==> src/rtl/vga_pkg.sv <==
// Shared types and constants for the TinyVGA PMOD source.
// 640x480@60 timing, pattern modes and PCG noise helpers.
package vga_pkg;

  localparam int H_ACTIVE_D = 640;
  localparam int H_FP_D     = 16;
  localparam int H_SYNC_D   = 96;
  localparam int H_BP_D     = 48;
  localparam int V_ACTIVE_D = 480;
  localparam int V_FP_D     = 10;
  localparam int V_SYNC_D   = 2;
  localparam int V_BP_D     = 33;

  typedef enum logic [1:0] {
    MODE_BARS  = 2'd0,
    MODE_CHECK = 2'd1,
    MODE_XOR   = 2'd2,
    MODE_NOISE = 2'd3
  } mode_e;

  localparam logic [15:0] PCG_MUL  = 16'd12829;
  localparam logic [15:0] PCG_INC  = 16'd47989;
  localparam logic [15:0] PCG_OMUL = 16'd62169;

  localparam logic [7:0] PMOD_IDLE = 8'h88;

  typedef struct packed {
    logic [1:0] r;
    logic [1:0] g;
    logic [1:0] b;
  } rgb_t;

  // Raster position plus decoded strobes; ytile is vcnt[7:4].
  typedef struct packed {
    logic [9:0] x;
    logic [3:0] ytile;
    logic       hs_n;
    logic       vs_n;
    logic       vis;
    logic       origin;
    logic       eof;
  } tim_t;

  function automatic logic [15:0] pcg_next(
    input logic [15:0] s
  );
    return s * PCG_MUL + PCG_INC;
  endfunction

  function automatic logic [7:0] pcg_out(
    input logic [15:0] s
  );
    logic [3:0]  sh;
    logic [15:0] t;
    logic [15:0] m;
    sh = {1'b0, s[15:13]} + 4'd3;
    t  = (s >> sh) ^ s;
    m  = t * PCG_OMUL;
    return m[15:8];
  endfunction

  function automatic logic [7:0] pmod_pack(
    input logic hs_n,
    input logic vs_n,
    input rgb_t c
  );
    return {hs_n, c.b[0], c.g[0], c.r[0],
            vs_n, c.b[1], c.g[1], c.r[1]};
  endfunction

endpackage

==> src/rtl/vga_timing.sv <==
// Raster counters with sync/visible decode and the frame-start strobe.
// Decoded fields are combinational from the counter registers.
module vga_timing
  import vga_pkg::*;
#(
  parameter int H_ACTIVE = H_ACTIVE_D,
  parameter int H_FP     = H_FP_D,
  parameter int H_SYNC   = H_SYNC_D,
  parameter int H_BP     = H_BP_D,
  parameter int V_ACTIVE = V_ACTIVE_D,
  parameter int V_FP     = V_FP_D,
  parameter int V_SYNC   = V_SYNC_D,
  parameter int V_BP     = V_BP_D
) (
  input  logic clk,
  input  logic rst,
  output tim_t o_tim,
  output logic o_frame_start
);

  localparam int HT = H_ACTIVE + H_FP + H_SYNC + H_BP;
  localparam int VT = V_ACTIVE + V_FP + V_SYNC + V_BP;

  localparam logic [9:0] H_LAST = 10'(HT - 1);
  localparam logic [9:0] V_LAST = 10'(VT - 1);
  localparam logic [9:0] H_VIS  = 10'(H_ACTIVE);
  localparam logic [9:0] V_VIS  = 10'(V_ACTIVE);
  localparam logic [9:0] HS_B   = 10'(H_ACTIVE + H_FP);
  localparam logic [9:0] HS_E   = 10'(H_ACTIVE + H_FP + H_SYNC - 1);
  localparam logic [9:0] VS_B   = 10'(V_ACTIVE + V_FP);
  localparam logic [9:0] VS_E   = 10'(V_ACTIVE + V_FP + V_SYNC - 1);

  logic [9:0] r_hcnt;
  logic [9:0] r_vcnt;
  logic       r_fs;
  logic       w_h_end;
  logic       w_v_end;
  logic       w_origin;

  assign w_h_end  = (r_hcnt == H_LAST);
  assign w_v_end  = (r_vcnt == V_LAST);
  assign w_origin = (r_hcnt == 10'd0) && (r_vcnt == 10'd0);

  always_ff @(posedge clk) begin
    if (rst) begin
      r_hcnt <= 10'd0;
      r_vcnt <= 10'd0;
    end else if (w_h_end) begin
      r_hcnt <= 10'd0;
      r_vcnt <= w_v_end ? 10'd0 : r_vcnt + 10'd1;
    end else begin
      r_hcnt <= r_hcnt + 10'd1;
    end
  end

  // Registered so it lines up with the registered pixel beat.
  always_ff @(posedge clk) begin
    if (rst) r_fs <= 1'b0;
    else     r_fs <= w_origin;
  end

  always_comb begin
    o_tim        = '0;
    o_tim.x      = r_hcnt;
    o_tim.ytile  = r_vcnt[7:4];
    o_tim.hs_n   = !((r_hcnt >= HS_B) && (r_hcnt <= HS_E));
    o_tim.vs_n   = !((r_vcnt >= VS_B) && (r_vcnt <= VS_E));
    o_tim.vis    = (r_hcnt < H_VIS) && (r_vcnt < V_VIS);
    o_tim.origin = w_origin;
    o_tim.eof    = w_h_end && w_v_end;
  end

  assign o_frame_start = r_fs;

endmodule

==> src/rtl/vga_pattern_tx.sv <==
// VGA test-pattern source driving the TinyVGA PMOD bit order.
// Pattern logic is combinational from the counters; pins are registered.
module vga_pattern_tx
  import vga_pkg::*;
#(
  parameter int          H_ACTIVE = H_ACTIVE_D,
  parameter int          H_FP     = H_FP_D,
  parameter int          H_SYNC   = H_SYNC_D,
  parameter int          H_BP     = H_BP_D,
  parameter int          V_ACTIVE = V_ACTIVE_D,
  parameter int          V_FP     = V_FP_D,
  parameter int          V_SYNC   = V_SYNC_D,
  parameter int          V_BP     = V_BP_D,
  parameter logic [15:0] SEED     = 16'd4356
) (
  input  logic       clk,
  input  logic       rst,
  input  logic [1:0] mode,
  output logic [7:0] pmod_out,
  output logic       frame_start,
  output logic [7:0] frame_count,
  output logic       active
);

  tim_t        w_tim;
  mode_e       r_mode_q;
  mode_e       w_mode;
  logic [15:0] r_state;
  logic [15:0] w_state;
  logic [7:0]  w_p;
  logic [2:0]  w_bar;
  rgb_t        w_rgb;
  logic [9:0]  w_x;
  logic [3:0]  w_yt;
  logic [7:0]  r_pmod;
  logic        r_active;
  logic [7:0]  r_fcnt;

  vga_timing #(
    .H_ACTIVE (H_ACTIVE),
    .H_FP     (H_FP),
    .H_SYNC   (H_SYNC),
    .H_BP     (H_BP),
    .V_ACTIVE (V_ACTIVE),
    .V_FP     (V_FP),
    .V_SYNC   (V_SYNC),
    .V_BP     (V_BP)
  ) u_timing (
    .clk           (clk),
    .rst           (rst),
    .o_tim         (w_tim),
    .o_frame_start (frame_start)
  );

  assign w_x  = w_tim.x;
  assign w_yt = w_tim.ytile;

  // Origin pixel already uses the freshly sampled mode and reseeded
  // state, so every frame is self-contained from its first beat.
  assign w_mode  = w_tim.origin ? mode_e'(mode) : r_mode_q;
  assign w_state = w_tim.origin ? SEED : r_state;
  assign w_p     = pcg_out(w_state);

  always_comb begin
    w_bar = 3'd7;
    unique case (1'b1)
      (w_x < 10'd80):                   w_bar = 3'd0;
      (w_x >= 10'd80  && w_x < 10'd160): w_bar = 3'd1;
      (w_x >= 10'd160 && w_x < 10'd240): w_bar = 3'd2;
      (w_x >= 10'd240 && w_x < 10'd320): w_bar = 3'd3;
      (w_x >= 10'd320 && w_x < 10'd400): w_bar = 3'd4;
      (w_x >= 10'd400 && w_x < 10'd480): w_bar = 3'd5;
      (w_x >= 10'd480 && w_x < 10'd560): w_bar = 3'd6;
      default:                           w_bar = 3'd7;
    endcase
  end

  always_comb begin
    w_rgb = '0;
    if (w_tim.vis) begin
      unique case (w_mode)
        MODE_BARS: begin
          w_rgb.r = {2{w_bar[2]}};
          w_rgb.g = {2{w_bar[1]}};
          w_rgb.b = {2{w_bar[0]}};
        end
        MODE_CHECK: begin
          if (w_x[5] ^ w_yt[1]) w_rgb = '1;
        end
        MODE_XOR: begin
          w_rgb.r = w_x[5:4] ^ w_yt[1:0];
          w_rgb.g = w_x[6:5] ^ w_yt[2:1];
          w_rgb.b = w_x[7:6] ^ w_yt[3:2];
        end
        MODE_NOISE: begin
          w_rgb = w_p[5:0];
        end
      endcase
    end
  end

  always_ff @(posedge clk) begin
    if (rst) begin
      r_pmod   <= PMOD_IDLE;
      r_active <= 1'b0;
      r_fcnt   <= 8'd0;
      r_mode_q <= MODE_BARS;
      r_state  <= SEED;
    end else begin
      r_pmod   <= pmod_pack(w_tim.hs_n, w_tim.vs_n, w_rgb);
      r_active <= w_tim.vis;
      if (w_tim.eof)    r_fcnt   <= r_fcnt + 8'd1;
      if (w_tim.origin) r_mode_q <= mode_e'(mode);
      if (w_tim.vis)    r_state  <= pcg_next(w_state);
    end
  end

  assign pmod_out    = r_pmod;
  assign active      = r_active;
  assign frame_count = r_fcnt;

endmodule

==> config.mk <==
export PLATFORM = asap7
export DESIGN_NAME = vga_pattern_tx
export DESIGN_NICKNAME = d
export VERILOG_FILES = /design/src/rtl/vga_pkg.sv /design/src/rtl/vga_timing.sv /design/src/rtl/vga_pattern_tx.sv
export SDC_FILE = /design/constraint.sdc
export NUM_CORES = 1
export LEC_CHECK = 0
export BUFFER_PORTS_ARGS = -buffer_cell BUFx2_ASAP7_75t_R
export CORE_MARGIN = 1.2
export CORE_UTILIZATION = 45
export CORNER = BC
export CTS_BUF_LIST = BUFx16f_ASAP7_75t_R
export DETAILED_ROUTE_END_ITERATION = 6
export SLEW_MARGIN = 5
export SYNTH_ARGS = -nofsm -noshare
export SYNTH_HDL_FRONTEND = slang
export SYNTH_SLANG_ARGS = --single-unit
==> constraint.sdc <==
# times in ps, capacitances in fF
create_clock -name clk -period 935 [get_ports clk]
set_input_delay 187 -clock clk [delete_from_list [all_inputs] [get_ports clk]]
set_output_delay 187 -clock clk [all_outputs]
set_load 2 [all_outputs]
Yosys cells after proc, flatten, opt, wreduce, memory -nomap -nowiden
Cells that the tools add are included.
- word-level logic and storage cells: 71
- register bits: 56
- latch bits: 0
- memories kept: 0
- input bits: 4
- output and inout bits: 18
- bits in writable memories: 0
- memory bits (read-only): 0
- equality and inequality tests: 5
- muxes and demuxes: 6
- div/mod/pow operators: 0
- reduce and logical (&&, ||, !) cells: 18
- magnitude comparators: 19
- shift operators: 1
- $mul: 2
- bitwise logic cells: 6
- add/subtract/negate cells: 5
- operators by type and width (cell ; count):
    $ge 10x9->1 const B ; 4
    $lt 10x9->1 const B ; 4
    $pmux 6 s4 ; 1
    $pmux 3 s7 ; 1
    $add 10x1->10 const B ; 2
    $eq 10x10->1 const B ; 2
    $ge 10x8->1 const B ; 2
    $logic_not 10->1 ; 2
    $lt 10x10->1 const B ; 2
    $lt 10x8->1 const B ; 2
    $add 16x16->16 const B ; 1
    $mul 16x13->14 const B ; 1
    $mul 16x14->16 const B ; 1
    $mux 16 ; 1
    $shr 16x4->16 ; 1
    $xor 16x16->16 ; 1
    $logic_and 1x1->1 ; 11
    $ge 10x10->1 const B ; 1
    $ge 10x7->1 const B ; 1
    $le 10x10->1 const B ; 1
    $le 10x9->1 const B ; 1
    $lt 10x7->1 const B ; 1
    $mux 10 ; 1
    $add 8x1->8 const B ; 1
    11 further kinds ; 16

Longest topological paths before layout
Gate-level depths: netlist (run 1).
- depth after elaboration: 8
- gate-level depth with buffers: 32
- gate-level depth less buffers: 29

Cells and area by module
Synthesis (run 1) repeated with hierarchy kept, for this count alone.
- cells, all modules: 934
- area total of the unflattened synthesis: 111.581 µm²
- modules (own cells, without submodules) (module ; cells an instance ; sequential area each (µm²) ; area an instance (µm²) ; times used):
    vga_pattern_tx ; 797 ; 10.206 ; 94.318 ; 1
    vga_timing ; 137 ; 6.124 ; 17.263 ; 1

Worst setup path after synthesis (run 1)
No wires, ideal clock.
- kind: reg2reg
- from: reg u_timing.r_vcnt[7]
- to: reg r_pmod[0] (netlist: pmod_out[0])
- path buffers: 2
- path slack: 246.1 ps
- stages on the path, launching flop included: 27
- setup time: 10.1 ps
- period minus slack after synthesis: 688.9 ps
- data arrival time: 678.8 ps
- required time: 924.9 ps
- path through: DFFHQNx1 AND4x1 AND4x2 BUFx6f AND2x4 AO221x1 XOR2x2 BUFx2 AND2x2 FAx1 XNOR2x2 FAx1 INVx1 FAx1 XOR2x2 FAx1 OR3x1 AO21x1 AO21x1 OA21x2 XNOR2x2 XOR2x2 XOR2x1 XNOR2x1 XNOR2x1 AOI21x1 OA211x2
- longest elaborated chain between the ends: 8
- elaborated cells between the ends (all ways): 17
- those cells by class: add/sub: 1; mul: 1; order compare: 1; eq/ne: 3; shift: 1; mux: 3; bitwise: 2; reduce/logical: 5
- RTL lines (element ; RTL line ; RTL):
    start, declared ; vga_timing.sv:34 ; logic [9:0] r_vcnt;
    start signal, assigned ; vga_timing.sv:50 ; r_vcnt <= w_v_end ? 10'd0 : r_vcnt + 10'd1;
    $logic_not 10->1 ; vga_timing.sv:42 ; assign w_origin = (r_hcnt == 10'd0) && (r_vcnt == 10'd0);
    $logic_and 1x1->1 ; vga_timing.sv:42 ;
    $mux 16 ; vga_pattern_tx.sv:61 ; assign w_state = w_tim.origin ? SEED : r_state;
    $add 3x2->4 ; vga_pkg.sv:56 ; sh = {1'b0, s[15:13]} + 4'd3;
    $shr 16x4->16 ; vga_pkg.sv:57 ; t = (s >> sh) ^ s;
    $xor 16x16->16 ; vga_pkg.sv:57 ;
    $mul 16x13->14 ; vga_pkg.sv:58 ; m = t * PCG_OMUL;
    $pmux 6 s4 ; vga_pattern_tx.sv:81 ; unique case (w_mode)
    end signal, assigned ; vga_pattern_tx.sv:110 ; r_pmod <= pmod_pack(w_tim.hs_n, w_tim.vs_n, w_rgb);
    end, declared ; vga_pattern_tx.sv:35 ; logic [7:0] r_pmod;
Several ways; a longest one is shown, not always the timed one.
A chain may end at the register's enable or synchronous reset.

Worst setup path after layout (run 1)
- from: reg u_timing.r_hcnt[6]
- to: reg r_pmod[0] (netlist: pmod_out[0])
- longest elaborated chain between the ends: 8
- elaborated cells between the ends (all ways): 37
- those cells by class: add/sub: 1; mul: 1; order compare: 14; eq/ne: 3; shift: 1; mux: 4; bitwise: 2; reduce/logical: 11
- RTL lines (element ; RTL line ; RTL):
    start, declared ; vga_timing.sv:33 ; logic [9:0] r_hcnt;
    start signal, assigned ; vga_timing.sv:52 ; r_hcnt <= r_hcnt + 10'd1;
    $logic_not 10->1 ; vga_timing.sv:42 ;
    $logic_and 1x1->1 ; vga_timing.sv:42 ;
    $mux 16 ; vga_pattern_tx.sv:61 ;
    $add 3x2->4 ; vga_pkg.sv:56 ;
    $shr 16x4->16 ; vga_pkg.sv:57 ;
    $xor 16x16->16 ; vga_pkg.sv:57 ;
    $mul 16x13->14 ; vga_pkg.sv:58 ;
    $pmux 6 s4 ; vga_pattern_tx.sv:81 ;
Several ways; a longest one is shown, not always the timed one.

==> results of run 1 <==
## area by class of cell
cell class / instances / area share [%]
flip-flops and latches: 56 / 15.1
inverters: 98 / 3.99
multi-input cells: 672 / 74.2
clock inverters: 1 / 0.134
clock buffers: 7 / 2.07
repair buffers: 23 / 1.57
well taps: 112 / 3.01
## cell usage after synthesis, drive strengths merged
master / number / area share (%)
AND3: 55 / 4.6
NAND2: 53 / 4.4
OA21: 42 / 4.0
FA: 44 / 8.5
AND2: 56 / 4.7
NAND3: 4 / 0.60
MAJ: 15 / 1.9
OR2: 24 / 2.0
AND4: 10 / 0.98
OR4: 14 / 1.3
AND5: 1 / 0.11
INV: 98 / 4.1
OR3: 45 / 3.8
NOR2: 23 / 2.0
AOI21: 7 / 0.77
OR5: 1 / 0.11
XNOR2: 93 / 14
AO221: 7 / 0.96
NOR3: 3 / 0.45
AO22: 3 / 0.38
OAI21: 22 / 2.4
OA211: 30 / 3.3
AO31: 2 / 0.44
AOI211: 5 / 0.82
OAI22: 1 / 0.14
OA22: 1 / 0.14
XOR2: 44 / 6.7
BUF: 59 / 4.7
OA31: 2 / 0.41
AOI22: 1 / 0.14
AO21: 60 / 5.0
AO211: 3 / 0.66
AO32: 1 / 0.11
DFFHQN: 56 / 15
## kinds of logic after synthesis
| kind of cell | synth area share (%) |
|---|---|
| simple gates | 25.0 |
| compound gates | 19.7 |
| buf+inv | 8.76 |
| xor+xnor | 20.9 |
| fa+ha+maj | 10.3 |
| flops | 15.4 |
## registers in the layout, indices dropped and copies added, names as in the netlist
signal,flops
r_mode_q,2
active,1
u_timing.r_hcnt,10
u_timing.r_vcnt,10
frame_count,8
r_state,16
u_timing.o_frame_start,1
pmod_out,8
## through the flow
step | hold WS [ps] | worst slack (ps)
3_3_place_gp | 47.9 | 142
4_1_cts | 48.0 | 140
5_1_grt | 49.8 | 115
6_report | 47.9 | 134
2_1_floorplan | 46.3 | 246
3_5_place_dp | 47.4 | 138
## worst min-delay path, cell delays in order (launching register included)
cell and delay (ps):
DFFHQNx1 41, NAND2x1 7, AND3x1 11
## worst max path at each step
stage          slack [ps]                     end  cells after the start
2_1_floorplan         246  pmod_out[0]$_SDFF_PP0_                     26
3_3_place_gp          142  pmod_out[0]$_SDFF_PP0_                     28
3_5_place_dp          138  pmod_out[0]$_SDFF_PP0_                     28
4_1_cts               140  pmod_out[0]$_SDFF_PP0_                     28
5_1_grt               115  pmod_out[0]$_SDFF_PP0_                     27
6_report              134  pmod_out[0]$_SDFF_PP0_                     28
## routing by layer
layer	routed length [um]	vias to the layer above	GRT usage, %
M5	18	0	0.911
M7	0	-	0
M6	0	0	0
M3	1070	243	16.8
M4	95	24	0.868
M2	877	4109	19.0
M1	-	2763	-
==> impl_metrics.py, run 1 <==
metrics = {
    "sta": {
        "timing.final.crit_period_ps": 801,
        "rsz0062_at_grt": "no",
        "final.period_utilization_pct": 85.7,
        "max-slew-margin-rel_pct": 33.3,
        "fmax_ghz": 1.25,
        "finalHoldViolCount": 0,
        "tns_ps": 0,
        "setup_viol": 0,
        "drv_slew": 0,
        "clock_skew_ps": 3.99,
        "worst_pin_slew_ps": 213,
    },
    "global_routing": {
        "grt_pass1_wl_mm": 3.29,
        "grtUsageTotal_pct": 7.84,
        "grt_max_degree": 40,
        "grt_pass1_vias": 6377,
        "gr-total-overflow": 0,
    },
    "final_layout": {
        "nets": 904,
        "n_fill_cell": 1146,
        "most-common-layout-cells": "INVx1 (95), XNOR2x2 (84), AO21x1 (59), DFFHQNx1 (56)",
        "stdcell_count": 969,
        "area_growth_pct": 2.27,
        "drive_above_1_share_pct": 40.3,
        "antenna_cells": 0,
        "multiInputGateArea_um2": 80.4,
        "layout_commonest_cell": "INVx1",
        "regArea_um2": 16.3,
        "fin_area_um2": 108,
        "fin_util_pct": 46.9,
    },
    "setup_path": {
        "crit_arrival_ps": 831,
        "crit_top_cell": "FAx1",
        "cp-end-kind": "flip-flop",
        "crit_family": "simple AND/OR/NAND/NOR gates",
        "cp.required_ps": 965,
        "path_max_fanout": 18,
        "cpMaxStageDelayCell": "FAx1",
        "max_stage_delay_ps": 71,
        "crit_start": "u_timing.r_hcnt[6]$_SDFF_PP0_",
        "cp_num_buf_inv": 3,
        "timing_worst_setup_path_type": "flip-flop to flip-flop",
        "timing.rr.end": "pmod_out[0]$_SDFF_PP0_",
        "reg2reg_slack_ps": 134,
        "crit_path_start_kind": "flip-flop",
        "reg2reg_from": "u_timing.r_hcnt[6]$_SDFF_PP0_",
        "r2r_cells": 28,
    },
    "die": {
        "die_x_um": 17.8,
        "row_count": 56,
        "start_util_pct": 45.9,
        "dieArea_um2": 315,
        "fp.dieH_um": 17.8,
        "coreArea_um2": 231,
        "io_pins": 22,
    },
    "clocking": {
        "clkTransAtPathRegs_ps": 13,
        "cts-htree-levels": 2,
        "cts_tree": "done",
        "cts-resized-gates": 0,
        "cts_buffers": 5,
        "root_buffer": "BUFx16f",
        "clock_sinks": 56,
        "cts_max_path_buffers": 2,
        "insertion_delay_ps": 35,
        "cts_hold_buf": 0,
        "postCtsSetupBuffers": 0,
    },
    "worst_hold_path": {
        "hold_path.class": "flip-flop to flip-flop",
        "hold_start": "frame_count[5]$_SDFFE_PP0P_",
        "hold_path_end": "frame_count[5]$_SDFFE_PP0P_",
        "hold_depth": 2,
    },
    "synth": {
        "yosysSeqAreaShare_pct": 15.4,
        "ys_seq_elements": 56,
        "synth_nets": 933,
        "ys_warn_count": 1,
        "syn_area_um2": 106,
        "synthCells": 885,
        "ys_types": 47,
        "syn_area_per_cell_um2": 0.120,
    },
    "route": {
        "drt_pass1_iterations": 4,
        "drc": 0,
        "drt-initial-drc-count": 170,
        "wl_per_cell_um": 2.13,
        "wl_mm": 2.06,
        "vias": 7139,
        "drt.antenna.violating_nets": 0,
        "routed_via_density": 7.37,
    },
    "placed_design": {
        "dp_hpwl_mm": 1.56,
        "port_buffers": 21,
        "placed_cells": 961,
        "placed_cell_area_um2": 106,
        "gp_congestion": 0.560,
    },
    "status": {
        "status": "complete, no violations",
    },
    "run": {
        "cap_violations": 0,
    },
}
Power of run 1 is left out: the tool's default activity adds up to more than one toggle a clock period on the data nets, which glitch-free logic cannot reach.
==> inputs of run 2 (changes only) <==
--- a/config.mk
+++ b/config.mk
@@ -11,6 +11,7 @@
 export CORNER = BC
 export CTS_BUF_LIST = BUFx16f_ASAP7_75t_R
 export DETAILED_ROUTE_END_ITERATION = 6
+export REMOVE_ABC_BUFFERS = 1
 export SLEW_MARGIN = 5
 export SYNTH_ARGS = -nofsm -noshare
 export SYNTH_HDL_FRONTEND = slang
==> run 2 against run 1 <==
Against the previous run:
- hold slack lost 0.060 ps
- first-iteration DRC count grew 22%
- die area is the same
- setup slack gained 13 ps
- maximum frequency grew 1.7%
- clock skew shrank 1.0 ps
- cell area shrank 0.27%
- routed wire length grew 0.68%
- critical path depth is the same
- register-to-register slack gained 13 ps
- via count shrank 0.14%
- flip-flop and latch count is the same
- critical path type unchanged
- highest routed layer unchanged
==> impl_metrics.py, run 2 (synthesis results as in run 1) <==
metrics = {
    "setup_path": {
        "cp-end-kind": "flip-flop",
        "crit_arrival_ps": 819,
        "reg2reg_from": "u_timing.r_hcnt[6]$_SDFF_PP0_",
        "max_stage_delay_ps": 72,
        "crit_path_start_kind": "flip-flop",
        "cpMaxStageDelayCell": "FAx1",
        "timing_worst_setup_path_type": "flip-flop to flip-flop",
        "cp.required_ps": 967,
        "crit_start": "u_timing.r_hcnt[6]$_SDFF_PP0_",
        "path_max_fanout": 18,
    },
    "clocking": {
        "insertion_delay_ps": 34,
        "cts-resized-gates": 0,
        "cts_buffers": 5,
        "postCtsSetupBuffers": 0,
        "cts_max_path_buffers": 2,
        "root_buffer": "BUFx16f",
        "cts_tree": "done",
        "cts-htree-levels": 2,
        "clkTransAtPathRegs_ps": 13,
        "cts_hold_buf": 0,
        "clock_sinks": 56,
    },
    "worst_hold_path": {
        "hold_start": "frame_count[5]$_SDFFE_PP0P_",
        "hold_path.class": "flip-flop to flip-flop",
    },
    "sta": {
        "drv_slew": 0,
        "tns_ps": 0,
        "finalHoldViolCount": 0,
        "fmax_ghz": 1.27,
        "timing.final.crit_period_ps": 788,
        "worst_pin_slew_ps": 132,
        "final.period_utilization_pct": 84.2,
        "rsz0062_at_grt": "no",
        "clock_skew_ps": 2.98,
        "setup_viol": 0,
        "whs_ps": 47.8,
        "max-slew-margin-rel_pct": 58.8,
    },
    "die": {
        "start_util_pct": 45.9,
        "row_count": 56,
        "io_pins": 22,
        "coreArea_um2": 231,
        "fp.dieH_um": 17.8,
        "dieArea_um2": 315,
        "die_x_um": 17.8,
    },
    "route": {
        "wl_mm": 2.08,
        "drt_pass1_iterations": 4,
        "drc": 0,
        "wl_per_cell_um": 2.14,
        "routed_via_density": 7.33,
        "vias": 7129,
        "drt.antenna.violating_nets": 0,
        "drt-initial-drc-count": 208,
    },
    "final_layout": {
        "top_regs": "r_state: 16 flops, u_timing.r_hcnt: 10 flops, u_timing.r_vcnt: 10 flops",
        "regArea_um2": 16.3,
        "antenna_cells": 0,
        "most-common-layout-cells": "INVx1 (95), XNOR2x2 (84), AO21x1 (59), DFFHQNx1 (56)",
        "fin_util_pct": 46.8,
        "area_growth_pct": 1.99,
        "drive_above_1_share_pct": 40.5,
        "nets": 907,
        "layout_commonest_cell": "INVx1",
        "largest_reg_flops": 16,
        "n_fill_cell": 1248,
        "top_register": "r_state",
        "multiInputGateArea_um2": 80.4,
    },
    "placed_design": {
        "port_buffers": 21,
        "dp_hpwl_mm": 1.58,
        "gp_congestion": 0.564,
    },
    "status": {
        "status": "complete, no violations",
    },
    "global_routing": {
        "grt_pass1_wl_mm": 3.28,
        "gr-total-overflow": 0,
        "grtUsageTotal_pct": 7.84,
        "grt_max_degree": 39,
        "grt_pass1_vias": 6374,
    },
    "run": {
        "cap_violations": 0,
    },
}
==> run 2: cell types whose count changed in the layout (fill, tap and decap cells not counted), sizes merged <==
cell,change
BUF,+1
INV,+2
==> run 2: critical path: cells and delay by family, from the launching register on <==
kind | cells | cell delay (ps)
XOR/XNOR | 8 | 193
buffers and inverters | 3 | 57
flip-flops | 1 | 65
AND/OR/NAND/NOR | 7 | 195
adder cells (fa/ha/maj) | 4 | 152
AO/OA/AOI/OAI | 6 | 113
==> run 2: area by class of cell <==
| cell class | instances | area share, % |
|---|---|---|
| Inverter | 98 | 4.00 |
| Timing Repair Buffer | 26 | 1.82 |
| Tap cell | 112 | 3.02 |
| Sequential cell | 56 | 15.1 |
| Multi-Input combinational cell | 672 | 74.4 |
| Clock buffer | 5 | 1.48 |
| Clock inverter | 3 | 0.216 |
==> run 2: routing by layer <==
metal	track usage [%]	routed length (um)	up-vias
M1	-	-	2770
M2	19.2	894	4098
M3	16.7	1070	245
M4	0.966	101	16
M5	0.810	16	0
M6	0	0	0
M7	0	0	-
==> run 2: final timing paths <==
kind | to | slack [ps] | cells after the start
max | pmod_out[0]$_SDFF_PP0_ | 147 | 28
min | frame_count[5]$_SDFFE_PP0P_ | 48 | 2
max reg2reg | pmod_out[0]$_SDFF_PP0_ | 147 | 28
min reg2reg | frame_count[5]$_SDFFE_PP0P_ | 48 | 2
==> run 2: stage by stage <==
step / instance area, um^2 / setup slack [ps] / cells
4_1_cts: 108 / 149 / 972
5_1_grt: 108 / 125 / 972
6_report: 108 / 147 / 972
2_1_floorplan: 101 / 112 / 826
3_5_place_dp: 106 / 146 / 964
3_3_place_gp: 106 / 153 / 964
Power of run 2 is left out for the same reason.
==> inputs of run 3 (changes only) <==
--- a/config.mk
+++ b/config.mk
@@ -11,6 +11,7 @@
 export CORNER = BC
 export CTS_BUF_LIST = BUFx16f_ASAP7_75t_R
 export DETAILED_ROUTE_END_ITERATION = 6
+export PLACE_DENSITY = 0.65
 export REMOVE_ABC_BUFFERS = 1
 export SLEW_MARGIN = 5
 export SYNTH_ARGS = -nofsm -noshare
==> constraint.sdc (replaced) <==
# times in ps, capacitances in fF
create_clock -name clk -period 670 [get_ports clk]
set_input_delay 134 -clock clk [delete_from_list [all_inputs] [get_ports clk]]
set_output_delay 134 -clock clk [all_outputs]
set_load 2 [all_outputs]
==> run 3 against run 2 <==
Against the previous run:
- flip-flop and latch count is the same
- global-route usage rose by 0.19 points
- first-iteration DRC count decreased by 10%
- hold slack better by 0.23 ps
- clock skew barely moved
- non-clock buffer count increased by 97
- maximum frequency increased by 18%
- sequential share of layout area down 1.2 points
- via count grew 5.7%
- critical path type unchanged
==> impl_metrics.py, run 3 (synthesis results as in run 1) <==
metrics = {
    "status": {
        "status": "complete, no violations",
    },
    "setup_path": {
        "path_max_fanout": 7,
        "timing_worst_setup_path_type": "flip-flop to flip-flop",
        "crit_path_start_kind": "flip-flop",
        "cpMaxStageDelayCell": "FAx1",
        "crit_arrival_ps": 700,
        "worstSetupPathDepth": 28,
        "cp_num_buf_inv": 2,
        "max_stage_delay_ps": 43,
        "cp.required_ps": 703,
        "crit_family": "simple AND/OR/NAND/NOR gates",
        "cp-end-kind": "flip-flop",
        "r2r_cells": 28,
    },
    "placed_design": {
        "dp_hpwl_mm": 1.67,
        "gp_congestion": 0.579,
        "port_buffers": 21,
        "post-place-ws_ps": -8.11,
    },
    "final_layout": {
        "area_growth_pct": 10.8,
        "top_register": "r_state",
        "top_regs": "r_state: 16 flops, u_timing.r_hcnt: 10 flops, u_timing.r_vcnt: 10 flops",
        "nets": 1004,
        "most-common-layout-cells": "BUFx3 (96), INVx1 (95), XNOR2x2 (84), AO21x1 (59), DFFHQNx1 (55)",
        "layout_commonest_cell": "BUFx3",
        "drive_above_1_share_pct": 47.0,
        "antenna_cells": 0,
        "largest_reg_flops": 16,
    },
    "route": {
        "wl_mm": 2.10,
        "routed_via_density": 7.05,
        "vias": 7533,
        "m2Wirelength_um": 838,
        "wl_m3_mm": 1.10,
        "drt-initial-drc-count": 187,
        "drc": 0,
        "drt.antenna.violating_nets": 0,
        "wl_per_cell_um": 1.97,
        "m4_wirelength_um": 130,
        "drt_pass1_iterations": 4,
    },
    "global_routing": {
        "grt_pass1_wl_mm": 3.34,
        "grt_max_degree": 40,
        "gr-total-overflow": 0,
        "grtUsageTotal_pct": 8.02,
        "grt_pass1_vias": 6744,
    },
    "sta": {
        "max-slew-margin-rel_pct": 67.3,
        "fmax_ghz": 1.50,
        "worst_pin_slew_ps": 105,
        "tns_ps": 0,
        "rsz0062_at_grt": "yes",
        "worst_slack_ps": 2.55,
        "timing.final.crit_period_ps": 667,
        "clock_skew_ps": 2.97,
        "setup_viol": 0,
        "drv_slew": 0,
        "finalHoldViolCount": 0,
        "final.period_utilization_pct": 99.6,
        "whs_ps": 48.0,
    },
    "clocking": {
        "cts_max_path_buffers": 2,
        "root_buffer": "BUFx16f",
        "cts_buffers": 5,
        "clock_sinks": 56,
        "insertion_delay_ps": 34,
        "cts_tree": "done",
        "cts-htree-levels": 2,
        "clkTransAtPathRegs_ps": 11,
    },
    "worst_hold_path": {
        "hold_depth": 2,
        "hold_path.class": "flip-flop to flip-flop",
    },
    "die": {
        "io_pins": 22,
        "dieArea_um2": 315,
        "die_x_um": 17.8,
        "fp.dieH_um": 17.8,
        "row_count": 56,
        "coreArea_um2": 231,
        "start_util_pct": 45.9,
    },
    "run": {
        "cap_violations": 0,
    },
}
## run 3: what timing repair did
item                       in CTS  in global routing
setup endpoints to repair       1                  1
gates resized for setup         2                  4
hold buffers                    0                  0
cloned                          0                  1
pin swaps                      10                 24
setup buffers                   4                 14
## run 3: worst register-to-register path: cells and delay by family (launching register included)
family                     cells  stage delay [ps]
buffers and inverters          2               32
and+or+nand+nor                7              173
AOI/OAI and AO/OA              8              134
xor gates and xnor gates       7              153
adders and majority gates      4              134
DFF                            1               40
## run 3: final cells by class
type                    count  area (um^2)
flip-flops and latches     56         16.3
inverters                  98         4.34
clock buffers               6         1.92
well taps                 112         3.27
fillers                  1224          114
clock inverters             2        0.190
multi-input cells         672         80.7
repair buffers            123         10.7
## run 3: path summary, 6_finish.rpt
path                                   start                          end  slack, ps
max          u_timing.r_vcnt[7]$_SDFFE_PP0P_       pmod_out[0]$_SDFF_PP0_          3
min              frame_count[0]$_SDFFE_PP0P_  frame_count[0]$_SDFFE_PP0P_         48
max reg2reg  u_timing.r_vcnt[7]$_SDFFE_PP0P_       pmod_out[0]$_SDFF_PP0_          3
min reg2reg      frame_count[0]$_SDFFE_PP0P_  frame_count[0]$_SDFFE_PP0P_         48
## run 3: metal layers
layer,GRT usage (%),vias up,part of all wire [%]
M7,0,-,0
M6,0,0,0
M5,1.29,0,1.5
M4,1.22,20,6.2
M3,17.0,301,52
M2,19.1,4249,40
M1,-,2963,-
## run 3: stage by stage
stage,utilization [%],std cells,instance area [um^2]
after CTS,50.2,1054,116
final,50.9,1069,118
after floorplan,-,826,101
after detailed placement,49.1,1042,113
after global routing,50.9,1069,118
after global placement,49.1,1042,113
Power of run 3 is left out for the same reason.
